$ cat config.mk
export PLATFORM = asap7
export DESIGN_NAME = add_feeder
export DESIGN_NICKNAME = d
export VERILOG_FILES = /design/src/rtl/dct_pipe_pkg.sv /design/src/rtl/feeder_fifo.sv /design/src/rtl/add_feeder.sv
export SDC_FILE = /design/constraint.sdc
export NUM_CORES = 1
export LEC_CHECK = 0
export BUFFER_PORTS_ARGS = -buffer_cell BUFx2_ASAP7_75t_R
export CORE_UTILIZATION = 50
export CORNER = BC
export CTS_CLUSTER_SIZE = 14
export DETAILED_ROUTE_END_ITERATION = 8
export GPL_TIMING_DRIVEN = 0
export PLACE_DENSITY = 0.8
export SKIP_CTS_REPAIR_TIMING = 1
export SYNTH_ARGS = -nofsm -noshare
export SYNTH_HDL_FRONTEND = slang
export SYNTH_SLANG_ARGS = --single-unit
$ cat constraint.sdc
# times in ps, capacitances in fF
create_clock -name clk -period 170 [get_ports clk]
set_input_delay 51 -clock clk [delete_from_list [all_inputs] [get_ports clk]]
set_output_delay 51 -clock clk [all_outputs]
set_load 0.5 [all_outputs]
$ cat src/rtl/dct_pipe_pkg.sv
// Shared widths, reset constants and the operand-window slot record
// for the bit-serial DCT adder datapath.
package dct_pipe_pkg;

    localparam int OPND_W = 8;
    localparam int SUM_W = 9;
    localparam int STAGES = 8;
    localparam logic [STAGES-1:0] OP_RESET = 8'b00000001;
    localparam int PAIR_W = 2 * OPND_W + 1;

    typedef struct packed {
        logic [OPND_W-1:0] a;
        logic [OPND_W-1:0] b;
        logic              opbit;
        logic              tag;
    } slot_t;

    function automatic slot_t slot_fill(
        input logic [OPND_W-1:0] a,
        input logic [OPND_W-1:0] b,
        input logic              opbit,
        input logic              tag
    );
        slot_t s;
        s.a = a;
        s.b = b;
        s.opbit = opbit;
        s.tag = tag;
        return s;
    endfunction

endpackage

$ cat src/rtl/feeder_fifo.sv
// Small synchronous operand-pair FIFO with occupancy count and
// empty/full flags; writes past full and reads past empty are ignored.
module feeder_fifo #(
    parameter int DEPTH = 4,
    parameter int WIDTH = 17
) (
    input  logic             clk,
    input  logic             reset,
    input  logic             push,
    input  logic             pop,
    input  logic [WIDTH-1:0] wdata,
    output logic [WIDTH-1:0] rdata,
    output logic             empty,
    output logic             full
);

    localparam int AW = (DEPTH > 1) ? $clog2(DEPTH) : 1;
    localparam int CW = $clog2(DEPTH) + 1;

    logic [WIDTH-1:0] mem [DEPTH];
    logic [AW-1:0]    wr_ptr;
    logic [AW-1:0]    rd_ptr;
    logic [CW-1:0]    count;
    logic             do_push;
    logic             do_pop;

    assign empty   = (count == '0);
    assign full    = (count == CW'(DEPTH));
    assign do_push = push & ~full;
    assign do_pop  = pop & ~empty;
    assign rdata   = mem[rd_ptr];

    always_ff @(posedge clk) begin
        if (reset) begin
            wr_ptr <= '0;
            rd_ptr <= '0;
            count  <= '0;
        end else begin
            if (do_push) begin
                wr_ptr <= wr_ptr + AW'(1);
            end
            if (do_pop) begin
                rd_ptr <= rd_ptr + AW'(1);
            end
            unique case ({do_push, do_pop})
                2'b10:   count <= count + CW'(1);
                2'b01:   count <= count - CW'(1);
                default: count <= count;
            endcase
        end
    end

    // Storage needs no reset: only entries below count are ever read.
    always_ff @(posedge clk) begin
        if (do_push) begin
            mem[wr_ptr] <= wdata;
        end
    end

endmodule

$ cat src/rtl/add_feeder.sv
// Operand feeder for the bit-serial adder array: buffers pairs, drives
// the diagonal operand window and re-aligns staggered sum bits.
module add_feeder
    import dct_pipe_pkg::*;
#(
    parameter int FIFO_DEPTH = 4,
    parameter int ADD_LAT = 1
) (
    input  logic                     clk,
    input  logic                     reset,
    input  logic                     in_valid,
    output logic                     in_ready,
    input  logic [OPND_W-1:0]        in_a,
    input  logic [OPND_W-1:0]        in_b,
    input  logic                     in_op,
    input  logic                     fb_load,
    input  logic [OPND_W-1:0]        fb_a,
    input  logic [OPND_W-1:0]        fb_b,
    output logic [STAGES*OPND_W-1:0] a_bus,
    output logic [STAGES*OPND_W-1:0] b_bus,
    output logic [STAGES-1:0]        op,
    input  logic [SUM_W-1:0]         s_in,
    output logic                     res_valid,
    output logic [SUM_W-1:0]         res_data
);

    logic              fifo_push;
    logic              fifo_pop;
    logic              fifo_empty;
    logic              fifo_full;
    logic [PAIR_W-1:0] head;
    slot_t             nxt;
    slot_t             win [STAGES];
    logic [ADD_LAT-1:0] tag_dly;
    logic [SUM_W-1:0]  skew;

    assign in_ready  = ~fifo_full & ~reset;
    assign fifo_push = in_valid & in_ready;

    feeder_fifo #(
        .DEPTH(FIFO_DEPTH),
        .WIDTH(PAIR_W)
    ) u_fifo (
        .clk   (clk),
        .reset (reset),
        .push  (fifo_push),
        .pop   (fifo_pop),
        .wdata ({in_op, in_a, in_b}),
        .rdata (head),
        .empty (fifo_empty),
        .full  (fifo_full)
    );

    // Feedback owns slot 7 outright; a waiting FIFO head stays put.
    always_comb begin
        nxt = '0;
        fifo_pop = 1'b0;
        priority case (1'b1)
            fb_load: begin
                nxt = slot_fill(fb_a, fb_b, 1'b0, 1'b1);
            end
            !fifo_empty: begin
                nxt = slot_fill(head[2*OPND_W-1:OPND_W],
                                head[OPND_W-1:0],
                                head[PAIR_W-1], 1'b1);
                fifo_pop = 1'b1;
            end
            default: begin
                nxt = '0;
            end
        endcase
    end

    always_ff @(posedge clk) begin
        if (reset) begin
            for (int k = 0; k < STAGES; k++) begin
                win[k] <= slot_fill('0, '0, OP_RESET[STAGES-1-k], 1'b0);
            end
        end else begin
            for (int k = 0; k < STAGES - 1; k++) begin
                win[k] <= win[k+1];
            end
            win[STAGES-1] <= nxt;
        end
    end

    // The op word is the slot chain's op bits, newest (slot 7) in bit 0.
    always_comb begin
        a_bus = '0;
        b_bus = '0;
        op = '0;
        for (int k = 0; k < STAGES; k++) begin
            a_bus[k*OPND_W +: OPND_W] = win[k].a;
            b_bus[k*OPND_W +: OPND_W] = win[k].b;
            op[STAGES-1-k] = win[k].opbit;
        end
    end

    // Tags leave slot 0 after 8 cycles and wait ADD_LAT more here.
    always_ff @(posedge clk) begin
        if (reset) begin
            tag_dly <= '0;
        end else begin
            tag_dly[0] <= win[0].tag;
            for (int m = 1; m < ADD_LAT; m++) begin
                tag_dly[m] <= tag_dly[m-1];
            end
        end
    end

    for (genvar k = 0; k < SUM_W; k++) begin : g_skew
        localparam int LEN = (k == SUM_W - 1) ? 1 : STAGES - k;
        logic [LEN-1:0] dly;

        always_ff @(posedge clk) begin
            if (reset) begin
                dly <= '0;
            end else begin
                dly[0] <= s_in[k];
                for (int m = 1; m < LEN; m++) begin
                    dly[m] <= dly[m-1];
                end
            end
        end

        assign skew[k] = dly[LEN-1];
    end

    always_ff @(posedge clk) begin
        if (reset) begin
            res_valid <= 1'b0;
            res_data  <= '0;
        end else begin
            res_valid <= tag_dly[ADD_LAT-1];
            if (tag_dly[ADD_LAT-1]) begin
                res_data <= skew;
            end
        end
    end

endmodule

# After elaboration in Yosys (flattened, before gate mapping)
# Memories as Yosys holds them, arrays and structs flattened. A register that Yosys moved wholly into a read port is not among the register bits.
# Index checks and enable logic that the tools add are counted.
# word_totals
regBits	55
mem_bits_rw	212
input_bits	46
output_inout_bits	147
elab_cells	61
mem_count	2
# op_classes
add_sub_neg	4
eq_ne	3
muxes	20
n_bitwise	15
n_reduce_logical	2
# memory_table
memory	words	word_bits	read_ports	rd_ports_with_merged_regs	write_ports	line	rtl
win	8	18	8	0	8	add_feeder.sv:33	slot_t win [STAGES];
u_fifo.mem	4	17	1	1	1	feeder_fifo.sv:20	logic [WIDTH-1:0] mem [DEPTH];
# op_table
op	n
2-to-1 mux 18 bit	10
bitwise OR 1 bit	8
2-to-1 mux 1 bit	7
one-hot mux 3 bit (2 select lines)	1
adder 2 x 1 -> 2 bit (second input constant)	2
AND 1 bit	4
2-to-1 mux 2 bit	2
adder 3 x 1 -> 3 bit (second input constant)	1
== test 3 bit (second input constant)	1
logical NOT 3 bit	1
NOT 1 bit	3
subtractor 3 x 1 -> 3 bit (second input constant)	1
== test 2 x 1 -> 1 bit (second input constant)	1
== test 2 bit (second input constant)	1
nonzero test 2 bit	1

# Logic depth before layout (Yosys ltp)
# Gate-level depths: netlist of run 1.
# logic_depth
depth_word	7
ltp_mapped	8
mapped_depth_nobuf	4

# Hierarchy
# Synthesis of run 1 repeated with hierarchy kept, for this count alone.
# unflattened
hier_cells	1154
area_unflattened_um2	148.541
# by_module_without_submodules
mod	instances	cells_each	area_per_inst_um2
add_feeder	1	731	95.543
feeder_fifo	1	423	52.998

# Least setup slack after synthesis of run 1
# OpenSTA, ideal clock, no wires.
# synth_timing
path_kind	input-to-reg
from	input port reset
to	memory u_fifo.mem[3][10]
arrival_ps	172.4
required_ps	155.0
setup_slack_ps	-17.4
cell_stages	6
path_cell_list	BUFx6f INVx2 OA211x2 NAND2x2 BUFx2 AO21x2
# synth_between
elab_chain_len	6
# synth_rtl
element	line	rtl
start, declared	add_feeder.sv:10	input logic reset,
NOT 1 bit	add_feeder.sv:37	assign in_ready = ~fifo_full & ~reset;
AND 1 bit	add_feeder.sv:37	
AND 1 bit	add_feeder.sv:38	assign fifo_push = in_valid & in_ready;
AND 1 bit	feeder_fifo.sv:29	assign do_push = push & ~full;
2-to-1 mux 1 bit	feeder_fifo.sv:55	if (do_push) begin
2-to-1 mux 1 bit (implied by the code)	feeder_fifo.sv:56	mem[wr_ptr] <= wdata;
end, declared	feeder_fifo.sv:20	
# No other way between the ends.

# Worst setup path in the final report of run 1
# layout_timing
from	register u_fifo.count[0]
to	output port in_ready
# layout_between
elab_chain_len	3
# layout_rtl
element	line	rtl
start, declared	feeder_fifo.sv:23	logic [CW-1:0] count;
start signal, assigned	feeder_fifo.sv:46	2'b10: count <= count + CW'(1);
start signal, assigned	feeder_fifo.sv:47	2'b01: count <= count - CW'(1);
start signal, assigned	feeder_fifo.sv:48	default: count <= count;
== test 3 bit	feeder_fifo.sv:28	assign full = (count == CW'(DEPTH));
NOT 1 bit	add_feeder.sv:37	
AND 1 bit	add_feeder.sv:37	
end, declared	add_feeder.sv:12	output logic in_ready,
# No other way between the ends.

==> results of run 1 <==
layer usage:
| metal | global-route usage [%] | part of all wire, % | vias to the layer above |
|---|---|---|---|
| M1 | - | - | 3776 |
| M2 | 17.89 | 35 | 4655 |
| M3 | 17.19 | 50 | 534 |
| M4 | 2.528 | 11 | 134 |
| M5 | 2.667 | 4.1 | 0 |
| M6 | 0 | 0 | 0 |
| M7 | 0 | 0 | - |
cell type report:
type | count | area, um^2 | share of cell area (%)
inverter | 214 | 9.390 | 5.260
multi-input combinational | 463 | 43.71 | 24.49
tap | 126 | 3.674 | 2.058
timing repair buffer | 349 | 30.38 | 17.02
clock buffer | 45 | 6.401 | 3.586
sequential | 269 | 78.47 | 43.96
buffer | 55 | 6.255 | 3.504
clock inverter | 3 | 0.2187 | 0.1225
cell usage in the layout, fill, tap and decap left out:
cell type and instances:
AND2x2_ASAP7_75t_R 14, AND3x1_ASAP7_75t_R 58, AND4x1_ASAP7_75t_R 1, AO21x1_ASAP7_75t_R 37
AO21x2_ASAP7_75t_R 49, AOI21x1_ASAP7_75t_R 2, AOI22x1_ASAP7_75t_R 1, BUFx12_ASAP7_75t_R 1
BUFx12f_ASAP7_75t_R 14, BUFx2_ASAP7_75t_R 145, BUFx3_ASAP7_75t_R 241, BUFx4_ASAP7_75t_R 3
BUFx4f_ASAP7_75t_R 5, BUFx6f_ASAP7_75t_R 14, BUFx8_ASAP7_75t_R 26, DFFHQNx1_ASAP7_75t_R 267
DFFHQNx2_ASAP7_75t_R 2, INVx1_ASAP7_75t_R 213, INVx3_ASAP7_75t_R 4, NAND2x1_ASAP7_75t_R 43
NAND2x2_ASAP7_75t_R 5, NOR2x1_ASAP7_75t_R 176, NOR3x2_ASAP7_75t_R 1, OA211x2_ASAP7_75t_R 45
OA21x2_ASAP7_75t_R 19, OAI21x1_ASAP7_75t_R 2, OR2x2_ASAP7_75t_R 1, OR3x1_ASAP7_75t_R 6
XNOR2x2_ASAP7_75t_R 2, XOR2x2_ASAP7_75t_R 1
logic make-up (layout without fill, tap and decap cells):
kind of cell           count (synthesis)  after routing  synth area share [%]
AO/OA/AOI/OAI                        155            155                 10.93
XOR/XNOR                               3              3                0.3280
buffers and inverters                405            666                 16.87
flip-flops                           269            269                 53.47
AND/OR/NAND/NOR                      304            305                 18.40
worst max-delay path, stage by stage, from the launching register on:
cell	delay [ps]
DFFHQNx1_ASAP7_75t_R	34
BUFx3_ASAP7_75t_R	18
NAND2x2_ASAP7_75t_R	11
OA21x2_ASAP7_75t_R	17
BUFx3_ASAP7_75t_R	12
path summary, 6_finish.rpt:
path | to | slack [ps]
min reg2reg | win[1][18]$_SDFF_PP0_ | 28
max reg2reg | u_fifo.mem[1][15]$_DFFE_PP_ | -7
min | win[1][56]$_SDFF_PP0_ | 4
max | in_ready | -48
flip-flops by register name (all words and copies together) (netlist names), named ones only:
name / count
u_fifo.wr_ptr: 2
res_valid: 1
res_data: 9
u_fifo.rd_ptr: 2
tag_dly: 1
u_fifo.count: 3
u_fifo.mem: 68
win: 144
g_skew.dly: 37
where the power goes:
part | internal [W] | switching, W
Sequential | 0.00265 | 0.0000989
Clock | 0.000927 | 0.000805
Combinational | 0.000385 | 0.000278
Total | 0.00396 | 0.00118
metrics by stage:
| stage | instances | power, W | setup TNS (ps) | utilization (%) |
|---|---|---|---|---|
| 6_report | 1524 | 0.005147 | -2478 | 61.50 |
| 5_1_grt | 1524 | 0.005265 | -3743 | 61.50 |
| 4_1_cts | 1500 | 0.005088 | -5277 | 59.04 |
| 3_5_place_dp | 1452 | 0.003413 | -1326 | 56.76 |
| 3_3_place_gp | 1452 | 0.003406 | -1334 | 56.76 |
| 2_1_floorplan | 1136 | 0.003303 | -529.7 | - |
==> metrics list, run 1 <==
- Pin count of the biggest net entering global routing: 15
- Of the post-synthesis cell area, the dominant cell type holds 53.47%.
- Estimated wirelength of the detail-placed design: 2.018 mm
* Crit path DAT: 167 ps
- Worst hold path class: primary input to flip-flop
- For this design the static power due to leakage is 121.6 nW.
- Total setup violations reported at the end of the flow: 208
- Number of design-rule violations left by the first detailed-router iteration: 127
* Insertion delay of the later-clocked pin in the worst-skew pair: 74 ps
- Post-route cell area: 178.5 um^2
- 193 I/O pins were placed.
- STA classifies the critical path endpoint as an output port.
- After detailed placement, the total cell area comes to 164.7 um^2.
* Post-route fraction of the period consumed by the critical path: 128.3%
- After detailed routing, the number of vias per cell comes to 5.970.
* Final hold slack: 4.089 ps
* Hold-critical path depth: 3
* Fin crit period: 218.1 ps
- Before antenna repair, the detailed router went through 4 iterations.
* Top_reg_cell synth: DFFHQNx1_ASAP7_75t_R
- Hold path startpoint: fb_b[0]
- By count the netlist is led by DFFHQNx1_ASAP7_75t_R, INVx1_ASAP7_75t_R, NOR2x1_ASAP7_75t_R.
- Proportion of register bits with asynchronous set or reset after synthesis: 0%
- WL final: 2.744 mm
* Power density over cell area: 28830 nW/um^2
* Run status: finished, violations left
- Num Clock Sinks: 269
* M4 layer wire length in the routed design: 303 um
- TritonCTS clock tree: done
- CTS root buffer: BUFx4_ASAP7_75t_R
- The final count of hold timing violations came to 0.
- Synth warnings: 1
- Vias in the first global route: 8398
- In this run the critical register-to-register path is launched from u_fifo.count[0]$_SDFFE_PP0P_.
- The biggest area contributor in the post-synthesis netlist is DFFHQNx1_ASAP7_75t_R.
- Final Net Count: 1427
- Number of synthesized register bits: 269
- For the worst setup path, the data required time is 119 ps.
* Die outline area: 365.9 um^2
- Mapped Cells: 1136
- Synthesized net count: 1182
- Starting Density: 50.54%
* Weighted congestion reported at the end of routability-driven placement: 0.5434
- Max cap viols: 0
- After filler insertion, the fill cell instance count of the layout stands at 1423.
* Number of max-slew violations in the final report: 0
- Of the synthesized area, sequential elements account for 53.47%.
- Count of input and output buffers: 190
- For the final database, setup skew stands at 5.727 ps.
- The die is 19.13 um wide.
* Synth unique cells: 26
* Average instance area after synthesis: 0.1291 um^2
- DRT M2 WL: 965 um
- Per-cell routed wire length: 1.801 um
- Counting along the longest clock path gives a buffer depth of 3.
- The setup path with the least slack is of type flip-flop to output port.
* First-pass GRT wire length: 3.932 mm
- TritonCTS Buffers: 29
* Failing checks: setup timing
- Startpoint of the worst setup timing path: u_fifo.count[0]$_SDFFE_PP0P_
* Floorplan Core Area: 290.3 um^2
* Area growth syn-to-layout: 21.69%
* Htree depth: 1
- Setup repair after global routing could not meet its margin everywhere.
- Number of nets still failing antenna checks after routing: 0
- Worst IR Drop VDD: 0.009300 V
* Worst rel slew slack: 77.97%
- Most frequent cell after synthesis: DFFHQNx1_ASAP7_75t_R
* Netlist Area Pre-Place: 146.7 um^2
* Worst Reg2Reg Path Length in Cells: 7
- Placement row count: 63
- The routed design uses 1.363 mm of M3 wire.
- Top area cells in the synthesized netlist: DFFHQNx1_ASAP7_75t_R, NOR2x1_ASAP7_75t_R, BUFx2_ASAP7_75t_R
* Kind of start point of the critical path: flip-flop
- Ratio of cells with drive above 1 in the final layout: 42.35%
- Largest fanout of any net on the critical path: 5
* Die extent in y: 19.13 um
* Global-route congestion overflow total: 0
- At the pin with the least slew margin, the transition time is 70.49 ps.
- After layout, the worst setup slack is -48.13 ps.
- Clock-pin slew was measured on the worst setup and hold paths at 12 ps.
* Via total after detailed routing: 9099
- After detailed routing, the number of remaining DRC violations is 0.
- Fmax: 4585 MHz
* Post-placement worst setup slack: -23.19 ps
- Diodes inserted: 0
* Global-route usage over all layers: 8.261%
(Power assumes the default switching activity.)
==> run 2, diff against run 1 <==
--- a/config.mk
+++ b/config.mk
@@ -5,13 +5,14 @@
 export SDC_FILE = /design/constraint.sdc
 export NUM_CORES = 1
 export LEC_CHECK = 0
+export ABC_AREA = 1
 export BUFFER_PORTS_ARGS = -buffer_cell BUFx2_ASAP7_75t_R
-export CORE_UTILIZATION = 50
+export CORE_UTILIZATION = 25
 export CORNER = BC
 export CTS_CLUSTER_SIZE = 14
 export DETAILED_ROUTE_END_ITERATION = 8
 export GPL_TIMING_DRIVEN = 0
-export PLACE_DENSITY = 0.8
+export PLACE_DENSITY = 0.49
 export SKIP_CTS_REPAIR_TIMING = 1
 export SYNTH_ARGS = -nofsm -noshare
 export SYNTH_HDL_FRONTEND = slang
==> run 2 against run 1 <==
Against the previous run: the run still ends with setup timing unresolved; power rose by 33%; via count fell by 7.1%; combinational power rose by 140%.
==> metrics list, run 2 <==
* TritonCTS clock tree: done (unchanged)
- The most frequently used cell type in the post-synthesis netlist is DFFHQNx1_ASAP7_75t_R (unchanged).
- Biggest register: win (unchanged)
- The classification of the worst setup path is flip-flop to output port (unchanged).
* Commonest non-fill, non-tap cells in the layout: DFFHQNx1_ASAP7_75t_R, BUFx3_ASAP7_75t_R, NOR2x1_ASAP7_75t_R, INVx1_ASAP7_75t_R, BUFx2_ASAP7_75t_R (was DFFHQNx1_ASAP7_75t_R, BUFx3_ASAP7_75t_R, INVx1_ASAP7_75t_R, NOR2x1_ASAP7_75t_R, BUFx2_ASAP7_75t_R)
- The setup TNS came to -3773 ps (was -2478 ps).
- Largest register FFs: 144 (unchanged)
- Hold path startpoint: fb_b[4] (was fb_b[0])
- Starting Density: 25.33% (was 50.54%)
- Die outline area: 677.2 um^2 (was 365.9 um^2)
- Placement row count: 88 (was 63)
* Htree depth: 1 (unchanged)
- The data required time at the worst endpoint came to 119 ps (about the same).
- Weighted congestion reported at the end of routability-driven placement: 0.5328 (was 0.5434)
- Estimated wirelength of the detail-placed design: 2.303 mm (was 2.018 mm)
- The combined global-route utilization of all metal layers came to 5.317% (was 8.261%).
* First-pass GRT wire length: 4.482 mm (was 3.932 mm)
- The proportion of layout cells with a drive suffix above 1 is 38.81% (was 42.35%).
- Fin crit period: 212.1 ps (was 218.1 ps)
- Longest individual stage delay on the worst path: 46 ps (was 34 ps)
- Insertion delay of the later-clocked pin in the worst-skew pair: 68 ps (was 74 ps)
- Max cap viols: 0 (unchanged)
- Proportion of register bits with asynchronous set or reset after synthesis: 0% (unchanged)
- Average instance area after synthesis: 0.1308 um^2 (was 0.1291 um^2)
- The power density over the cells came to 38590 nW/um^2 (was 28830 nW/um^2).
- The number of iterations in the first detailed-routing pass is 4 (unchanged).
* Leakage: 120.2 nW (was 121.6 nW)
* WL final: 3.070 mm (was 2.744 mm)
- CP max-delay cell: DFFHQNx1_ASAP7_75t_R (unchanged)
- Largest registers: win (144), u_fifo.mem (68), g_skew.dly (37) (unchanged)
- The area share of the largest cell type after synthesis was 54.36% (was 53.47%).
- The critical-path maximum fanout came to 4 (was 5).
* Worst rel slew slack: 82.74% (was 77.97%)
* Pin count of the biggest net entering global routing: 15 (unchanged)
- Worst hold path class: primary input to flip-flop (unchanged)
- The clock sink count is 269 (unchanged).
- The area of the mapped netlist came to 144.3 um^2 (was 146.7 um^2).
- The register area share after synthesis was 54.36% (was 53.47%).
- The height of the die was 26.02 um (was 19.13 um).
- Cells along the critical path: AND2x4 -> AOI21x1 -> BUFx3 (was BUFx3 -> NAND2x2 -> OA21x2 -> BUFx3)
- Ports placed on the boundary: 193 (unchanged)
- The average vias per placed instance is 5.606 (was 5.970).
- The detailed-route DRC error count is 0 (unchanged).
- Worst setup EP type: output port (unchanged)
* Mapped Cells: 1103 (was 1136)
* Per-cell routed wire length: 2.036 um (was 1.801 um)
- Count of input and output buffers: 190 (unchanged)
* Diodes inserted: 0 (unchanged)
* Origin of the critical flop-to-flop path: u_fifo.count[0]$_SDFFE_PP0P_ (unchanged)
* Total setup violations reported at the end of the flow: 232 (was 208)
- The starting DRC count in detailed routing was 98 (was 127).
- The total count of max-transition violations in the final report was 0 (unchanged).
* Floorplan Core Area: 569.7 um^2 (was 290.3 um^2)
- The most frequent standard cell in the layout excluding fill and tap cells is DFFHQNx1_ASAP7_75t_R (unchanged).
- RSZ-0062 raised after global routing: yes (unchanged).
- The post-detailed-route count of antenna-violating nets is 0 (unchanged).
- Number of buffers on the longest clock path: 3 (unchanged)
- The peak ir drop on the vdd network is 0.009272 V (was 0.009300 V).
* Post-route fraction of the period consumed by the critical path: 124.8% (was 128.3%)
* Crit path DAT: 161 ps (was 167 ps)
- The kind of cell adding the most delay to the critical path was flip-flops (unchanged).
- Vias in the first global route: 8278 (was 8398)
* Min setup slack post-route: -42.11 ps (was -48.13 ps)
- The detailed-route via count is 8454 (was 9099).
- Number of synthesized register bits: 269 (unchanged)
- Commonest cells post-synth: DFFHQNx1_ASAP7_75t_R, NOR2x1_ASAP7_75t_R, BUFx2_ASAP7_75t_R (was DFFHQNx1_ASAP7_75t_R, INVx1_ASAP7_75t_R, NOR2x1_ASAP7_75t_R).
- Run status: finished, violations left (unchanged)
* Largest area contributor in the netlist: DFFHQNx1_ASAP7_75t_R (unchanged)
- Top area cells in the synthesized netlist: DFFHQNx1_ASAP7_75t_R, NOR2x1_ASAP7_75t_R, BUFx2_ASAP7_75t_R (unchanged).
- Total count of hold-check failures in the final report: 0 (unchanged)
* Clock-pin slew on the worst setup and hold paths: 10 ps (was 12 ps)
- Synth warnings: 1 (unchanged)
- The startpoint of the most critical setup path is u_fifo.count[1]$_SDFFE_PP0P_ (was u_fifo.count[0]$_SDFFE_PP0P_).
* Synth unique cells: 21 (was 26)
* Die Wd: 26.02 um (was 19.13 um)
- Sequential standard cell area: 78.46 um^2 (was 78.47 um^2)
* Number of buffer and inverter instances along the worst setup path: 1 (was 2)
- The fmax was 4715 MHz (was 4585 MHz).
* CTS root buffer: BUFx8_ASAP7_75t_R (was BUFx4_ASAP7_75t_R)
* Area taken by multi-input logic gates: 44.78 um^2 (was 43.71 um^2)
* TritonCTS Buffers: 23 (was 29)
- The most used flip-flop cell after synthesis was DFFHQNx1_ASAP7_75t_R (unchanged).
* Final hold slack: 2.042 ps (was 4.089 ps)
* Area growth syn-to-layout: 23.08% (was 21.69%)
- The layout filler cell count is 2672 (was 1423).
* Kind of start point of the critical path: flip-flop (unchanged)
- The post-synth net total was 1149 (was 1182).
* Worst-margin pin slew: 55.22 ps (was 70.49 ps)
- The total grt overflow came to 0 (unchanged).
- Worst clock skew: 6.069 ps (was 5.727 ps)
- Failing checks: setup timing (unchanged).
* Final Net Count: 1379 (was 1427)
-- run 2: cell types whose count changed after synthesis, moves of 6 or more --
cell / change
AO21x1_ASAP7_75t_R: +74
AND3x1_ASAP7_75t_R: -56
INVx1_ASAP7_75t_R: -47
AO21x2_ASAP7_75t_R: -39
OA211x2_ASAP7_75t_R: -36
NOR2x1_ASAP7_75t_R: +25
NAND2x1_ASAP7_75t_R: +20
OA21x2_ASAP7_75t_R: +19
AOI21x1_ASAP7_75t_R: +17
OR3x1_ASAP7_75t_R: -6
-- run 2: worst register-to-register path, delay by kind of cell, from the launching register on --
family	cells	stage delay (ps)
compound gates	2	33
buf+inv	3	61
flops	1	46
simple gates	3	61
-- run 2: cell type report --
class                   count  area share, %
clock inverters             1         0.1806
inverters                 167          4.211
clock buffers              23          3.908
multi-input cells         477          25.21
repair buffers            340          16.09
well taps                 176          2.890
plain buffers              55          3.333
flip-flops and latches    269          44.18
-- run 2: path summary, 6_finish.rpt --
path,end,slack [ps],cells past startpoint
hold reg to reg,g_skew[1].dly[5]$_SDFF_PP0_,30,1
setup / recovery,in_ready,-42,3
setup reg to reg,u_fifo.mem[0][11]$_DFFE_PP_,-42,8
hold / removal,win[1][60]$_SDFF_PP0_,2,3
-- run 2: report_power, final --
| group | switching [W] | total (W) | internal [W] |
|---|---|---|---|
| clock network | 0.000884 | 0.00204 | 0.00116 |
| logic | 0.000684 | 0.00159 | 0.000909 |
| registers | 0.000241 | 0.00322 | 0.00297 |
-- run 2: layer usage --
layer | track usage, % | wire length (um) | vias to the layer above
M1 | - | - | 3616
M6 | 0 | 0 | 0
M3 | 11.23 | 1504 | 334
M2 | 11.08 | 1223 | 4370
M7 | 0 | 0 | -
M5 | 1.441 | 112 | 0
M4 | 2.076 | 230 | 134
-- run 2: cells by family after synthesis --
| group | synth area share (%) |
|---|---|
| buf+inv | 15.38 |
| simple gates | 17.33 |
| flops | 54.36 |
| compound gates | 12.71 |
| xor+xnor | 0.2223 |
-- run 2: per-stage QoR --
step                      std cells  cell area (um^2)  total power, W  util (%)  setup WS [ps]
after CTS                      1493             172.3        0.006775     30.24         -55.01
after detailed placement       1469             165.0        0.004751     28.97         -35.13
after floorplan                1103             146.0        0.004471         -         -16.33
after global routing           1508             177.6        0.007068     31.18         -49.25
final                          1508             177.6        0.006853     31.18         -42.11
after global placement         1469             165.0        0.004743     28.97         -33.77
==> run 3, diff against run 2 <==
--- a/config.mk
+++ b/config.mk
@@ -7,12 +7,12 @@
 export LEC_CHECK = 0
 export ABC_AREA = 1
 export BUFFER_PORTS_ARGS = -buffer_cell BUFx2_ASAP7_75t_R
-export CORE_UTILIZATION = 25
+export CORE_UTILIZATION = 51
 export CORNER = BC
 export CTS_CLUSTER_SIZE = 14
 export DETAILED_ROUTE_END_ITERATION = 8
 export GPL_TIMING_DRIVEN = 0
-export PLACE_DENSITY = 0.49
+export PLACE_DENSITY = 0.82
 export SKIP_CTS_REPAIR_TIMING = 1
 export SYNTH_ARGS = -nofsm -noshare
 export SYNTH_HDL_FRONTEND = slang
==> run 3 against run 2 <==
Against the previous run: the run still ends with setup timing unresolved; critical path depth is the same; highest routed layer unchanged; first-iteration DRC count is 39% higher; hold slack better by 2.5 ps; cell area up 3.1%; critical endpoint unchanged.
==> metrics list, run 3 (synthesis results as in run 2) <==
* Run status: finished, violations left (unchanged)
* Failing checks: setup timing (unchanged)
* Biggest register: win (unchanged)
* Htree depth: 1 (unchanged)
* Worst hold path class: primary input to flip-flop (unchanged)
* Worst-margin pin slew: 52.25 ps (was 55.22 ps)
- The total grt overflow came to 0 (unchanged).
- Crit path DAT: 167 ps (was 161 ps)
- CP required: 119 ps (about the same)
- The number of buffers added by the clock tree synthesis step was 29 (was 23).
* Pin count of the biggest net entering global routing: 14 (was 15)
- Weighted congestion reported at the end of routability-driven placement: 0.5330 (was 0.5328)
* Total setup violations reported at the end of the flow: 238 (was 232)
* Ratio of cells with drive above 1 in the final layout: 43.74% (was 38.81%)
- Worst IR Drop VDD: 0.01201 V (was 0.009272 V)
- The largest incremental delay on the critical path is 44 ps (was 46 ps).
* Ports placed on the boundary: 193 (unchanged)
- The width of the die came to 18.82 um (was 26.02 um).
- Power density over cell area: 37020 nW/um^2 (was 38590 nW/um^2)
* Num Clock Sinks: 269 (unchanged)
- DRC errors left: 0 (unchanged)
* Largest register FFs: 144 (unchanged)
* Largest fanout of any net on the critical path: 3 (was 4)
* Total count of hold-check failures in the final report: 0 (unchanged)
- Post-route fraction of the period consumed by the critical path: 128.1% (was 124.8%)
- RSZ-0062 raised after global routing: yes (unchanged)
- The most frequent standard cell in the layout excluding fill and tap cells is DFFHQNx1_ASAP7_75t_R (unchanged).
- The kind of cell adding the most delay to the critical path is flip-flops (unchanged).
- The layout filler cell count came to 1305 (was 2672).
- Largest registers: win (144), u_fifo.mem (68), g_skew.dly (37) (unchanged)
* Critical Setup Path Class: flip-flop to output port (unchanged)
- Number of buffers on the longest clock path: 3 (unchanged)
- Insertion delay of the later-clocked pin in the worst-skew pair: 73 ps (was 68 ps)
* Estimated wirelength of the detail-placed design: 1.866 mm (was 2.303 mm)
- Placed Instance Area: 163.5 um^2 (was 165.0 um^2)
- First-pass GRT wire length: 3.737 mm (was 4.482 mm)
* TritonCTS clock tree: done (unchanged)
* Total Power: 0.006777 W (was 0.006853 W)
- The antenna diode instance count came to 0 (unchanged).
* Worst setup EP type: output port (unchanged)
* Number of nets still failing antenna checks after routing: 0 (unchanged)
- The worst-case clock skew is 5.806 ps (was 6.069 ps).
- Vias in the first global route: 8184 (was 8278)
* Die extent in y: 18.82 um (was 26.02 um)
* Final Net Count: 1410 (was 1379)
- Vias per std cell: 5.892 (was 5.606)
* Fmax: 4592 MHz (was 4715 MHz)
- Kind of start point of the critical path: flip-flop (unchanged)
- Starting Density: 51.33% (was 25.33%)
- Floorplan Core Area: 281.1 um^2 (was 569.7 um^2)
- Fin crit period: 217.8 ps (was 212.1 ps)
* Via total after detailed routing: 8868 (was 8454)
- The starting DRC count in detailed routing was 136 (was 98).
- The number of iterations in the first detailed-routing pass is 3 (was 4).
* Area growth syn-to-layout: 26.85% (was 23.08%)
- The floorplan row count came to 62 (was 88).
* Die outline area: 354.2 um^2 (was 677.2 um^2)
- Global-route usage over all layers: 7.918% (was 5.317%)
- Worst rel slew slack: 83.67% (was 82.74%)
- CP max-delay cell: DFFHQNx1_ASAP7_75t_R (unchanged)
- Number of max-slew violations in the final report: 0 (unchanged)
* Clock-pin slew on the worst setup and hold paths: 13 ps (was 10 ps)
- Per-cell routed wire length: 1.769 um (was 2.036 um)
- Max cap viols: 0 (unchanged)
- Post-route cell area: 183.0 um^2 (was 177.6 um^2)
* WL final: 2.662 mm (was 3.070 mm)
* Setup TNS Final: -4037 ps (was -3773 ps)
- Count of input and output buffers: 190 (unchanged)
* Leakage: 128.3 nW (was 120.2 nW)
- The clock root buffer was BUFx4_ASAP7_75t_R (was BUFx8_ASAP7_75t_R).
* Commonest non-fill, non-tap cells in the layout: DFFHQNx1_ASAP7_75t_R, BUFx3_ASAP7_75t_R, NOR2x1_ASAP7_75t_R, INVx1_ASAP7_75t_R, BUFx2_ASAP7_75t_R (unchanged)
* Cells along the critical path: AND2x4 -> AOI21x1 -> BUFx3 (unchanged)
- The count of buffer and inverter cells on the critical path was 1 (unchanged).
- Min setup slack post-route: -47.77 ps (was -42.11 ps)
[run 3: changes by cell type in the layout (fill, tap and decap cells not counted), moves of 12 or more]
cell,previous run,this run
BUFx12f_ASAP7_75t_R,5,17
BUFx16f_ASAP7_75t_R,20,0
BUFx2_ASAP7_75t_R,114,141
BUFx3_ASAP7_75t_R,263,239
BUFx4f_ASAP7_75t_R,1,13
BUFx6f_ASAP7_75t_R,12,29
BUFx8_ASAP7_75t_R,3,26
NAND2x1_ASAP7_75t_R,64,34
NAND2x2_ASAP7_75t_R,0,30
[run 3: per-stage QoR]
stage               utilization (%)  cells  hold slack, ps  setup WS [ps]
floorplan                         -   1103           32.83         -16.33
global placement              58.16   1417           32.88         -29.73
detailed placement            58.16   1417           33.03         -29.93
CTS                           60.55   1465          -13.53         -59.93
global route                  65.11   1505        -0.09390         -53.35
finish                        65.11   1505           4.579         -47.77
[run 3: path summary, 6_finish.rpt]
| path | start | to | slack (ps) | cells past startpoint |
|---|---|---|---|---|
| setup / recovery | u_fifo.count[0]$_SDFFE_PP0P_ | in_ready | -48 | 3 |
| hold reg to reg | g_skew[5].dly[1]$_SDFF_PP0_ | g_skew[5].dly[2]$_SDFF_PP0_ | 31 | 1 |
| hold / removal | fb_b[7] | win[1][63]$_SDFF_PP0_ | 5 | 4 |
| setup reg to reg | u_fifo.count[0]$_SDFFE_PP0P_ | u_fifo.mem[3][10]$_DFFE_PP_ | -29 | 9 |
[run 3: layout make-up]
cell class              instances  area [um^2]  area share (%)
clock buffers                  48        6.721           3.672
plain buffers                  54        6.736           3.680
repair buffers                366        32.79           17.91
inverters                     167        7.450           4.070
well taps                     124        3.616           1.975
multi-input cells             477        47.28           25.83
flip-flops and latches        269        78.44           42.85
[run 3: report_power, final]
part | internal [W] | leakage (nW) | switching (W)
Clock | 0.000947 | 5.49 | 0.000798
Sequential | 0.00297 | 42.4 | 0.000284
Combinational | 0.00106 | 80.4 | 0.000724
[run 3: worst register-to-register path: stages, from the launching register on]
cell and delay [ps]:
DFFHQNx1_ASAP7_75t_R 44, BUFx3_ASAP7_75t_R 20, NAND2x2_ASAP7_75t_R 11, OAI21x1_ASAP7_75t_R 14
NOR2x2_ASAP7_75t_R 16, AND3x4_ASAP7_75t_R 25, BUFx12f_ASAP7_75t_R 15, BUFx12f_ASAP7_75t_R 21
NOR2x2_ASAP7_75t_R 8, AO21x2_ASAP7_75t_R 18
[run 3: layer usage]
| metal | vias to the layer above | share of wire (%) | GRT usage [%] | wire (um) |
|---|---|---|---|---|
| M3 | 459 | 53 | 17.00 | 1398 |
| M4 | 117 | 9.2 | 2.452 | 244 |
| M6 | 0 | 0 | 0 | 0 |
| M7 | - | 0 | 0 | 0 |
| M1 | 3696 | - | - | - |
| M2 | 4596 | 35 | 16.81 | 937 |
| M5 | 0 | 3.1 | 2.143 | 82 |
